### src/rtl/fetch_buffer.sv
// fetch_buffer: instruction fetch front end with a small {pc, inst} queue.
// Issues one fixed-latency request per cycle while the queue has room for
// everything already in flight. Decode drains the queue through a valid/ready
// port. Optional feature macro: FETCH_BYPASS_EN. When it is defined, a
// response that arrives while the queue is empty is presented to decode in
// the same cycle.
//
// Decode handshake: valid_o/pc_o/ir_o describe the current head. The entry
// is consumed on any cycle where valid_o && ready_i && !redirect_i.
// valid_o does not wait for ready_i. While valid_o=0, pc_o/ir_o are zero.
module fetch_buffer #(
    parameter int unsigned     XLEN     = 32,
    parameter int unsigned     DEPTH    = 4,
    parameter logic [XLEN-1:0] RESET_PC = '0
) (
    input  logic            clk,
    input  logic            rst,
    output logic            imem_req_o,
    output logic [XLEN-1:0] imem_addr_o,
    input  logic            imem_rvalid_i,
    input  logic [XLEN-1:0] imem_rdata_i,
    input  logic            redirect_i,
    input  logic [XLEN-1:0] redirect_pc_i,
    input  logic            halt_i,
    output logic            valid_o,
    output logic [XLEN-1:0] pc_o,
    output logic [XLEN-1:0] ir_o,
    input  logic            ready_i
);
    localparam int unsigned     AW      = $clog2(DEPTH);
    localparam int unsigned     CW      = AW + 1;
    localparam logic [CW-1:0]   DEPTH_C = CW'(DEPTH);
    localparam logic [XLEN-1:0] PC_STEP = XLEN'(4);

    logic [XLEN-1:0] fetch_pc_q, fetch_pc_d;
    logic            inflight_q, inflight_d;
    logic [XLEN-1:0] inflight_pc_q, inflight_pc_d;
    logic [AW-1:0]   head_q, head_d;
    logic [AW-1:0]   tail_q, tail_d;
    logic [CW-1:0]   count_q, count_d;
    logic [XLEN-1:0] pc_mem_q [DEPTH];
    logic [XLEN-1:0] pc_mem_d [DEPTH];
    logic [XLEN-1:0] ir_mem_q [DEPTH];
    logic [XLEN-1:0] ir_mem_d [DEPTH];

    logic live_rsp;
    logic empty;
    logic bypass;
    logic pop;
    logic pop_queue;
    logic enq;

    // A response is only meaningful if its request was still alive last cycle.
    assign live_rsp = imem_rvalid_i & inflight_q;
    assign empty    = (count_q == '0);

`ifdef FETCH_BYPASS_EN
    assign bypass = ~rst & empty & ~halt_i & ~redirect_i & live_rsp;
`else
    assign bypass = 1'b0;
`endif

    // Room is reserved for the in-flight response, so the queue cannot overflow.
    assign imem_req_o  = ~rst & ~halt_i & ~redirect_i &
                         ((count_q + CW'(inflight_q)) < DEPTH_C);
    assign imem_addr_o = fetch_pc_q;

    assign valid_o   = ~rst & ~halt_i & (~empty | bypass);
    assign pop       = valid_o & ready_i & ~redirect_i;
    assign pop_queue = pop & ~bypass;
    // A bypassed response that decode takes immediately never touches the queue.
    assign enq       = ~rst & ~redirect_i & live_rsp & ~(bypass & ready_i);

    // Output mux: bypassed response, queue head, or zeros.
    always_comb begin
        pc_o = '0;
        ir_o = '0;
        if (valid_o) begin
            if (bypass) begin
                pc_o = inflight_pc_q;
                ir_o = imem_rdata_i;
            end else begin
                pc_o = pc_mem_q[head_q];
                ir_o = ir_mem_q[head_q];
            end
        end
    end

    // Next-state: redirect flushes everything; otherwise fetch, enqueue and pop.
    always_comb begin
        fetch_pc_d    = fetch_pc_q;
        inflight_d    = inflight_q;
        inflight_pc_d = inflight_pc_q;
        head_d        = head_q;
        tail_d        = tail_q;
        count_d       = count_q;
        pc_mem_d      = pc_mem_q;
        ir_mem_d      = ir_mem_q;
        if (redirect_i) begin
            fetch_pc_d = redirect_pc_i;
            inflight_d = 1'b0;
            head_d     = '0;
            tail_d     = '0;
            count_d    = '0;
        end else begin
            inflight_d = imem_req_o;
            if (imem_req_o) begin
                inflight_pc_d = fetch_pc_q;
                fetch_pc_d    = fetch_pc_q + PC_STEP;
            end
            if (enq) begin
                pc_mem_d[tail_q] = inflight_pc_q;
                ir_mem_d[tail_q] = imem_rdata_i;
                tail_d           = tail_q + AW'(1);
            end
            if (pop_queue) begin
                head_d = head_q + AW'(1);
            end
            count_d = count_q + CW'(enq) - CW'(pop_queue);
        end
    end

    // Control registers with synchronous reset.
    always_ff @(posedge clk) begin
        if (rst) begin
            fetch_pc_q    <= RESET_PC;
            inflight_q    <= 1'b0;
            inflight_pc_q <= '0;
            head_q        <= '0;
            tail_q        <= '0;
            count_q       <= '0;
        end else begin
            fetch_pc_q    <= fetch_pc_d;
            inflight_q    <= inflight_d;
            inflight_pc_q <= inflight_pc_d;
            head_q        <= head_d;
            tail_q        <= tail_d;
            count_q       <= count_d;
        end
    end

    // Queue storage; contents are qualified by count so they need no reset.
    always_ff @(posedge clk) begin
        pc_mem_q <= pc_mem_d;
        ir_mem_q <= ir_mem_d;
    end

endmodule

### config.mk
export PLATFORM = asap7
export DESIGN_NAME = fetch_buffer
export DESIGN_NICKNAME = d
export VERILOG_FILES = /design/src/rtl/fetch_buffer.sv
export SDC_FILE = /design/constraint.sdc
export NUM_CORES = 1
export LEC_CHECK = 0
export ABC_AREA = 0
export BUFFER_PORTS_ARGS = -buffer_cell BUFx2_ASAP7_75t_R
export CORE_ASPECT_RATIO = 2
export CORE_MARGIN = 1
export CORE_UTILIZATION = 47
export CORNER = TC
export CTS_CLUSTER_DIAMETER = 25
export DETAILED_ROUTE_END_ITERATION = 7
export GPL_TIMING_DRIVEN = 0
export PLACE_DENSITY = 0.76
export SYNTH_ARGS = -nofsm -noshare
export SYNTH_HDL_FRONTEND = slang
export SYNTH_SLANG_ARGS = --single-unit
export TNS_END_PERCENT = 50
### constraint.sdc
# times in ps, capacitances in fF
create_clock -name clk -period 370 [get_ports clk]
set_clock_uncertainty 20 [all_clocks]
set_input_delay 55.5 -clock clk [delete_from_list [all_inputs] [get_ports clk]]
set_output_delay 55.5 -clock clk [all_outputs]
set_load 5 [all_outputs]
==> impl_metrics.yaml, run 1 <==
run_status:
  status: "complete, but fails checks"
  violations: "setup timing"
power:
  leakagePower_uw: 0.2964
  ir_drop_uv: 7309
  power_density_mw_per_mm2: 8468
yosys:
  synth_top_area_share_pct: 42.48
  synth_cells: 1789
  ys_ff_latch: 328
  ys_types: 35
  synthTopCellsByCount: "DFFHQNx1 (328), INVx1 (201), NAND2x1 (200)"
  yosys.cell_count.top_type: "DFFHQNx1"
  avgSynthCellArea_um2: 0.1258
  synth_top_cell_by_area: "DFFHQNx1"
  yosys_warnings: 1
  synth_area_leaders: "DFFHQNx1 (42%), OA21x2 (8.9%), OA211x2 (8.8%)"
  async_flop_share_pct: 0
  ys_seq_area_share_pct: 42.48
  synthesis.area_um2: 225.1
  synth_ff_type: "DFFHQNx1"
  syn_nets: 1860
global_route:
  grt_max_degree: 28
  grtUsageTotal_pct: 11.95
  grt_overflow: 0
  grt_pass1_wl_um: 8780
  grt_pass1_vias: 16357
floorplanning:
  initial_core_util_pct: 47.36
  core_um2: 475.4
  ios: 168
  die_w_um: 17.48
  die_h_um: 32.95
  dieArea_um2: 575.8
  floorplan.rows: 114
setup_path:
  cp_num_buf_inv: 4
  worst_path_max_delay_cell: "DFFHQNx1"
  crit_chain: "BUFx3 -> AND3x4 -> NOR3x2 -> BUFx6f -> BUFx12f -> OA21x2 -> BUFx6f"
  cpPeakStageDelay_ps: 55
  critPathTopFamily: "buffers and inverters"
  crit_fanout: 5
  cp.required_ps: 295
  end_kind: "output pin"
  crit_arrival_ps: 321
  worst_setup_path_start_kind: "flip-flop"
  reg2reg_from: "count_q[0]"
  crit_start: "count_q[0]"
  cp_common_cell: "BUFx6f"
  cp.depth: 7
  r2r_setup_slack_ps: 7
  reg2reg_depth: 9
  critPathKind: "reg -> out"
route:
  firstDrtPassIters: 4
  drc: 0
  top_layer_used: "M5"
  m2_length_um: 1783
  vias: 17486
  wl_per_cell_um: 2.506
  ant_nets: 0
  dr_wl_m3_um: 3320
  via_per_inst: 7.457
  wl_um: 5876
  dr_wl_m4_um: 607
  drt_iter0_markers: 328
worst_hold_path:
  hold_depth: 5
  hp-class: "in -> reg"
  worstHoldStart: "redirect_pc_i[11]"
sta:
  layout_setup_ws_ps: -26.44
  slew_viol_final: 0
  worst_pin_slew_ps: 78.67
  max_freq_mhz: 2522
  rsz0062_at_grt: "true"
  period_needed_ps: 396.4
  setup_viol: 66
  whs_ps: 3.666
  relSlewSlack_pct: 75.42
  min_period_over_period_pct: 107.1
  final-hold-violation-count: 0
cts:
  cts_buffer_depth: 3
  htree_num_levels: 1
  cts.sink_count: 328
  numCtsBuffers: 17
  clock_latency_ps: 89
  root_buffer: "BUFx8"
  cts_tree: "done"
  clkTransAtPathRegs_ps: 19
placed_design:
  gp_congestion: 0.5678
  hpwlAfterDp_um: 4220
  port_buffers: 166
  place_ws_ps: -22.15
job:
  cap_viol_max_count: 0
finish:
  fin_nets: 2178
  synthToLayoutAreaGrowth_pct: 20.46
  antenna_cells: 0
  layout-drive-gt1-share_pct: 45.11
==> path summary, 6_finish.rpt <==
path                      to
min          imem_addr_o[11]
max reg2reg       count_q[2]
max                 pc_o[29]
min reg2reg     ir_mem_q[66]
==> cells by family (layout without fill, tap and decap cells) <==
logic type,after synthesis,after routing,synth area share [%]
DFF,328,328,42.48
buffers and inverters,349,677,8.840
adders and majority gates,1,1,0.09067
xor gates and xnor gates,9,9,0.6412
AOI/OAI and AO/OA,556,556,26.21
and+or+nand+nor,546,546,21.73
==> repair_timing <==
item,CTS,global route
pin swaps,5,7
setup endpoints to repair,66,67
setup buffers,9,0
hold buffers,112,2
cloned,10,2
gates resized for setup,299,43
hold endpoints to repair,163,2
==> report_power, final <==
| group | leakage (uW) | internal (uW) | switching, uW |
|---|---|---|---|
| Clock | 0.0101 | 358 | 365 |
| Combinational | 0.213 | 203 | 140 |
| Sequential | 0.0729 | 1170 | 63.0 |
==> layout by cell type (no fill, tap or decap), types with 2 or more instances in the layout <==
master,count
AND2x2,80
AND3x1,21
AND4x1,8
AND5x1,3
AO21x1,137
AO221x1,2
AO22x1,10
AO32x1,8
AOI211x1,3
AOI21x1,21
AOI22x1,3
BUFx10,2
BUFx12f,22
BUFx16f,14
BUFx2,306
BUFx3,37
BUFx4f,7
BUFx6f,78
BUFx8,3
DFFHQNx1,328
INVx1,201
INVx3,3
NAND2x1,197
NAND2x2,4
NOR2x1,86
NOR2x2,2
NOR3x1,4
OA211x2,169
OA21x2,196
OA31x2,5
OR2x2,12
OR3x1,106
OR4x1,16
OR5x1,4
XNOR2x2,6
XOR2x2,3
==> registers in the layout, summed over array words and instances (netlist names) <==
| name | cells |
|---|---|
| head_q | 2 |
| inflight_q | 1 |
| imem_addr_o | 32 |
| inflight_pc_q | 32 |
| ir_mem_q | 128 |
| pc_mem_q | 128 |
| tail_q | 2 |
| count_q | 3 |
==> tightest hold or removal path: stages <==
cell and delay [ps]:
BUFx2 15, BUFx2 17, BUFx2 18, AOI22x1 9, AOI21x1 9
==> area by class of cell <==
cell class / instances / area, um2
fillers: 2292 / 204.2
multi-input cells: 1112 / 110.0
flip-flops and latches: 328 / 95.64
repair buffers: 300 / 28.26
plain buffers: 146 / 14.92
inverters: 202 / 8.850
well taps: 228 / 6.648
clock buffers: 24 / 6.197
clock inverters: 5 / 0.6707
==> per-stage QoR <==
step / cells / TNS, ps / cell area, um2 / util [%] / power (uW)
global placement: 2183 / -36.16 / 243.9 / 51.30 / 1575
detailed placement: 2183 / -38.80 / 243.9 / 51.30 / 1582
finish: 2345 / -1280 / 271.2 / 57.05 / 2296
CTS: 2342 / -1286 / 269.1 / 56.60 / 2293
global route: 2345 / -1886 / 271.2 / 57.05 / 2339
floorplan: 1789 / 0 / 225.1 / - / 1529
==> layer usage <==
metal / track usage (%) / vias up
M7: 0 / -
M6: 0 / 0
M5: 2.571 / 0
M4: 2.807 / 135
M3: 29.12 / 1137
M2: 22.53 / 9585
M1: - / 6629
Note: power is estimated with default switching activity, not from simulation.
==> inputs of run 2 (changes only) <==
CORE_UTILIZATION = 30   (was 47)
PLACE_DENSITY = 0.54   (was 0.76)
clock period = 480 ps   (was 370 ps; I/O delays follow)
==> run 2 against run 1 <==
Effect of this change:
- routed wire length rose by 6.7%
- cell count fell by 0.38%
- sequential share of layout area rose by 1.9 points
- design area fell by 5.1%
- critical path depth did not move
- non-clock buffer count fell by 70
- the flow now finishes without violations
- worst setup slack improved by 45 ps
- worst hold slack improved by 0.87 ps
- utilization fell by 23 points
- critical endpoint is now ir_o[4]
==> impl_metrics.yaml, run 2 (same netlist as run 1, synthesis figures left out) <==
run_status:
  status: "finished, final reports clean"
setup_path:
  crit_start: "head_q[0]"
  cp_common_cell: "BUFx2"
  cp.required_ps: 388
  reg2reg_from: "count_q[1]"
  r2r_end: "count_q[2]"
  crit_chain: "BUFx2 -> BUFx2 -> BUFx2 -> NAND2x1 -> OA211x2 -> OA21x2 -> BUFx2"
  critPathKind: "reg -> out"
  cp_num_buf_inv: 4
  cpPeakStageDelay_ps: 54
  worst_setup_path_start_kind: "flip-flop"
  end_kind: "output pin"
  crit_arrival_ps: 370
  worst_path_max_delay_cell: "BUFx2"
  reg2reg_depth: 9
  crit_fanout: 10
  critPathTopFamily: "buffers and inverters"
  r2r_setup_slack_ps: 116
floorplanning:
  core_um2: 746.4
  ios: 168
  die_w_um: 21.37
  dieArea_um2: 870.6
  floorplan.rows: 143
  initial_core_util_pct: 30.16
  die_h_um: 40.74
placed_design:
  port_buffers: 166
  gp_congestion: 0.5518
  placed_cell_area_um2: 245.6
  hpwlAfterDp_um: 4715
job:
  cap_viol_max_count: 0
route:
  vias: 16787
  drc: 0
  wl_um: 6271
  drt_iter0_markers: 242
  via_per_inst: 7.186
  ant_nets: 0
  firstDrtPassIters: 4
  wl_per_cell_um: 2.685
power:
  pwr-share-seq_pct: 53.5
  switching_share_pct: 24.78
  leakagePower_uw: 0.2528
  power_density_mw_per_mm2: 6896
  ir_drop_uv: 2596
  power_switching_uw: 439.7
  p_int_uw: 1335
  comb_power_share_pct: 14.3
  pwr-share-clk_pct: 32.2
finish:
  synthToLayoutAreaGrowth_pct: 14.31
  fin_nets: 2109
  mostFrequentLayoutCells: "BUFx2 (362), DFFHQNx1 (328), INVx1 (201), NAND2x1 (200), OA21x2 (196)"
  reg.largest.list: "ir_mem_q (128), pc_mem_q (128)"
  final_core_util_pct: 34.48
  finalInstanceArea_um2: 257.4
  layout-drive-gt1-share_pct: 43.07
  final_common_cell: "BUFx2"
  antenna_cells: 0
sta:
  fin_setup_tns_ps: 0
  setup_viol: 0
  relSlewSlack_pct: 73.34
  final-hold-violation-count: 0
  rsz0062_at_grt: "false"
  worst_pin_slew_ps: 85.33
  period_needed_ps: 461.6
  min_period_over_period_pct: 96.16
  max_freq_mhz: 2167
  slew_viol_final: 0
  whs_ps: 4.531
cts:
  cts_buffer_depth: 3
  root_buffer: "BUFx8"
  clock_latency_ps: 91
  cts.sink_count: 328
  cts_tree: "done"
  htree_num_levels: 1
  clkTransAtPathRegs_ps: 20
  numCtsBuffers: 18
worst_hold_path:
  hold_depth: 3
  hp-class: "in -> reg"
  worstHoldStart: "imem_rdata_i[18]"
  hold_end: "ir_mem_q[50]"
global_route:
  grt_pass1_wl_um: 9140
  grt_overflow: 0
  grtUsageTotal_pct: 8.428
  grt_max_degree: 26
  grt_pass1_vias: 15599
## run 2: cell types whose count changed in the layout (fill, tap and decap cells not counted), moves of 2 or more
cell / previous run / this run
BUFx10: 2 / 0
BUFx12f: 22 / 0
BUFx16f: 14 / 16
BUFx2: 306 / 362
BUFx3: 37 / 16
BUFx6f: 78 / 2
NAND2x1: 197 / 200
NAND2x2: 4 / 1
## run 2: worst max path at each step
stage | end | slack (ps) | cells after the start
finish | ir_o[4] | 18 | 7
global route | ir_o[4] | 2 | 7
CTS | pc_o[11] | 13 | 7
detailed placement | imem_req_o | 47 | 8
global placement | imem_req_o | 46 | 8
floorplan | count_q[2] | 96 | 9
## run 2: repair_timing
item | in CTS | in global routing
resized for setup | 0 | 1
hold buffers | 61 | 0
hold endpoints to repair | 93 | 0
setup buffers | 3 | 0
setup endpoints to repair | 1 | 1
## run 2: power by group through the flow
stage / clock (uW) / sequential, uW / combinational (uW)
2_1_floorplan: 0 / 972 / 206
3_3_place_gp: 0 / 976 / 242
3_5_place_dp: 0 / 977 / 244
4_1_cts: 578 / 950 / 254
5_1_grt: 597 / 951 / 267
6_report: 572 / 949 / 254
## run 2: per-layer routing
layer	wire (um)	global-route usage, %	vias up	share of wire, %
M1	-	-	6494	-
M2	2142	16.40	9356	34
M3	3492	20.26	851	56
M4	506	2.043	86	8.1
M5	129	1.472	0	2.1
M6	0	0	0	0
M7	0	0	-	0
## run 2: area by class of cell
class	count	area [um2]
buffer	146	10.98
clock buffer	29	6.648
clock inverter	3	0.4957
fill	3517	489.1
inverter	202	8.850
multi-input combinational	1112	109.6
sequential	328	95.64
tap	286	8.340
timing repair buffer	230	16.81
## run 2: per-stage QoR
stage	cells	setup slack (ps)	total power (uW)
after detailed placement	2241	46.80	1221
after CTS	2336	12.73	1783
after floorplan	1789	96.30	1178
final	2336	18.45	1775
after global placement	2241	46.17	1218
after global routing	2336	1.735	1814
## run 2: tightest hold or removal path: cells and delay by family
kind / cells / cell delay [ps]
AOI/OAI and AO/OA: 1 / 22
buffers and inverters: 2 / 36
==> inputs of run 3 (changes only) <==
CORE_ASPECT_RATIO = default   (was 2)
SKIP_LAST_GASP = 1   (was default)
==> run 3 against run 2 <==
Effect of this change:
- fmax decreased by 0.22%
- clock power increased by 2%
- sequential power about the same
- register-to-register slack got worse by 8 ps
- routed wire length decreased by 3.6%
- critical path type unchanged
- utilization about the same
==> impl_metrics.yaml, run 3 (same netlist as run 1, synthesis figures left out) <==
power:
  p_int_uw: 1347
  leakagePower_uw: 0.2537
  comb_power_share_pct: 14.3
  switching_share_pct: 24.81
  pwr-share-seq_pct: 53.0
  ir_drop_uv: 3476
  report.power.total_uw: 1791
  power_switching_uw: 444.4
  pwr-share-clk_pct: 32.7
  power_density_mw_per_mm2: 6975
sta:
  worst_pin_slew_ps: 81.19
  final-hold-violation-count: 0
  min_period_over_period_pct: 96.37
  fin_setup_tns_ps: 0
  whs_ps: 1.741
  rsz0062_at_grt: "false"
  setup_viol: 0
  period_needed_ps: 462.6
  max_freq_mhz: 2162
  slew_viol_final: 0
  relSlewSlack_pct: 74.63
placed_design:
  gp_congestion: 0.5664
  port_buffers: 166
  hpwlAfterDp_um: 4414
  placedCellCount: 2208
route:
  drc: 0
  top_layer_used: "M5"
  firstDrtPassIters: 4
  drt_iter0_markers: 320
  dr_wl_m3_um: 2889
  wl_um: 6048
  m2_length_um: 2522
  vias: 16855
  ant_nets: 0
  dr_wl_m4_um: 545
  via_per_inst: 7.300
  wl_per_cell_um: 2.619
setup_path:
  crit_chain: "BUFx3 -> AND3x1 -> NOR3x1 -> BUFx2 -> BUFx2 -> OA21x2 -> BUFx2"
  crit_start: "count_q[1]"
  worst_path_max_delay_cell: "DFFHQNx1"
  cp_common_cell: "BUFx2"
  reg2reg_from: "count_q[1]"
  worst_setup_path_start_kind: "flip-flop"
  crit_fanout: 10
  crit_arrival_ps: 371
  end_kind: "output pin"
  critPathKind: "reg -> out"
  cpPeakStageDelay_ps: 56
  cp.required_ps: 388
finish:
  fin_nets: 2116
  synthToLayoutAreaGrowth_pct: 14.09
  nFillCells: 3504
  layout-drive-gt1-share_pct: 43.24
  mostFrequentLayoutCells: "BUFx2 (369), DFFHQNx1 (328), INVx1 (201), NAND2x1 (200), OA21x2 (196)"
  multi_input_area_um2: 109.6
  antenna_cells: 0
  reg.largest.list: "ir_mem_q (128), pc_mem_q (128)"
  regArea_um2: 95.64
  final_common_cell: "BUFx2"
  stdcell_count: 2309
worst_hold_path:
  worstHoldStart: "imem_rdata_i[3]"
  hp-class: "in -> reg"
cts:
  clock_latency_ps: 95
  root_buffer: "BUFx8"
  cts_buffer_depth: 3
  clkTransAtPathRegs_ps: 20
  htree_num_levels: 1
  numCtsBuffers: 19
  cts.sink_count: 328
  cts_tree: "done"
global_route:
  grt_max_degree: 24
  grt_pass1_wl_um: 8835
  grt_overflow: 0
  grtUsageTotal_pct: 8.161
  grt_pass1_vias: 15174
floorplanning:
  floorplan.rows: 101
  initial_core_util_pct: 30.21
  dieArea_um2: 864.0
  die_h_um: 29.39
  ios: 168
  die_w_um: 29.39
  core_um2: 745.1
run_status:
  status: "finished, final reports clean"
job:
  cap_viol_max_count: 0
## run 3: changes by cell type in the layout (fill, tap and decap cells not counted), sizes merged
cell / before / now
INV: 204 / 206
BUF: 405 / 410
CKINVDC: 1 / 0
## run 3: timing repair
item | CTS | global route
pin swaps | 0 | 0
hold endpoints to repair | 91 | 9
setup buffers | 3 | 0
hold buffers | 60 | 7
resized for setup | 0 | 1
endpoints found under the setup margin | 1 | 1
## run 3: final cells by class
class	instances	area share, %
plain buffers	146	4.275
clock buffers	28	2.628
clock inverters	4	0.1589
inverters	202	3.446
multi-input cells	1112	42.67
flip-flops and latches	328	37.24
well taps	253	2.872
repair buffers	236	6.715
## run 3: worst paths after layout
path | end | slack, ps | depth (start not counted)
worst max-delay path | ir_o[26] | 17 | 7
worst min-delay path | ir_mem_q[99] | 2 | 3
worst max register to register | count_q[2] | 108 | 9
worst min register to register | inflight_pc_q[10] | 44 | 1
## run 3: metal layers
| layer | GRT usage (%) | vias up |
|---|---|---|
| M7 | 0 | - |
| M2 | 19.98 | 9377 |
| M5 | 0.8961 | 0 |
| M4 | 1.954 | 84 |
| M3 | 16.71 | 887 |
| M1 | - | 6507 |
| M6 | 0 | 0 |
## run 3: power by group through the flow
stage                     clock, uW  sequential (uW)  combinational, uW
after floorplan                   0              972                206
after global placement            0              976                242
after detailed placement          0              977                245
after CTS                       591              951                255
after global routing            614              951                269
final                           586              949                256
## run 3: per-stage QoR
| stage | util (%) | setup slack, ps | instance area (um2) |
|---|---|---|---|
| floorplan | - | 96.30 | 225.1 |
| global placement | 32.83 | 51.62 | 244.6 |
| detailed placement | 32.83 | 51.78 | 244.6 |
| CTS | 34.41 | 6.400 | 256.4 |
| global route | 34.47 | 1.741 | 256.8 |
| finish | 34.47 | 17.44 | 256.8 |
## run 3: worst max-delay path, delay by kind of cell (launching register included)
kind	cells	cell delay, ps
AND/OR/NAND/NOR	2	53
AO/OA/AOI/OAI	1	28
flip-flops	1	56
buffers and inverters	4	134
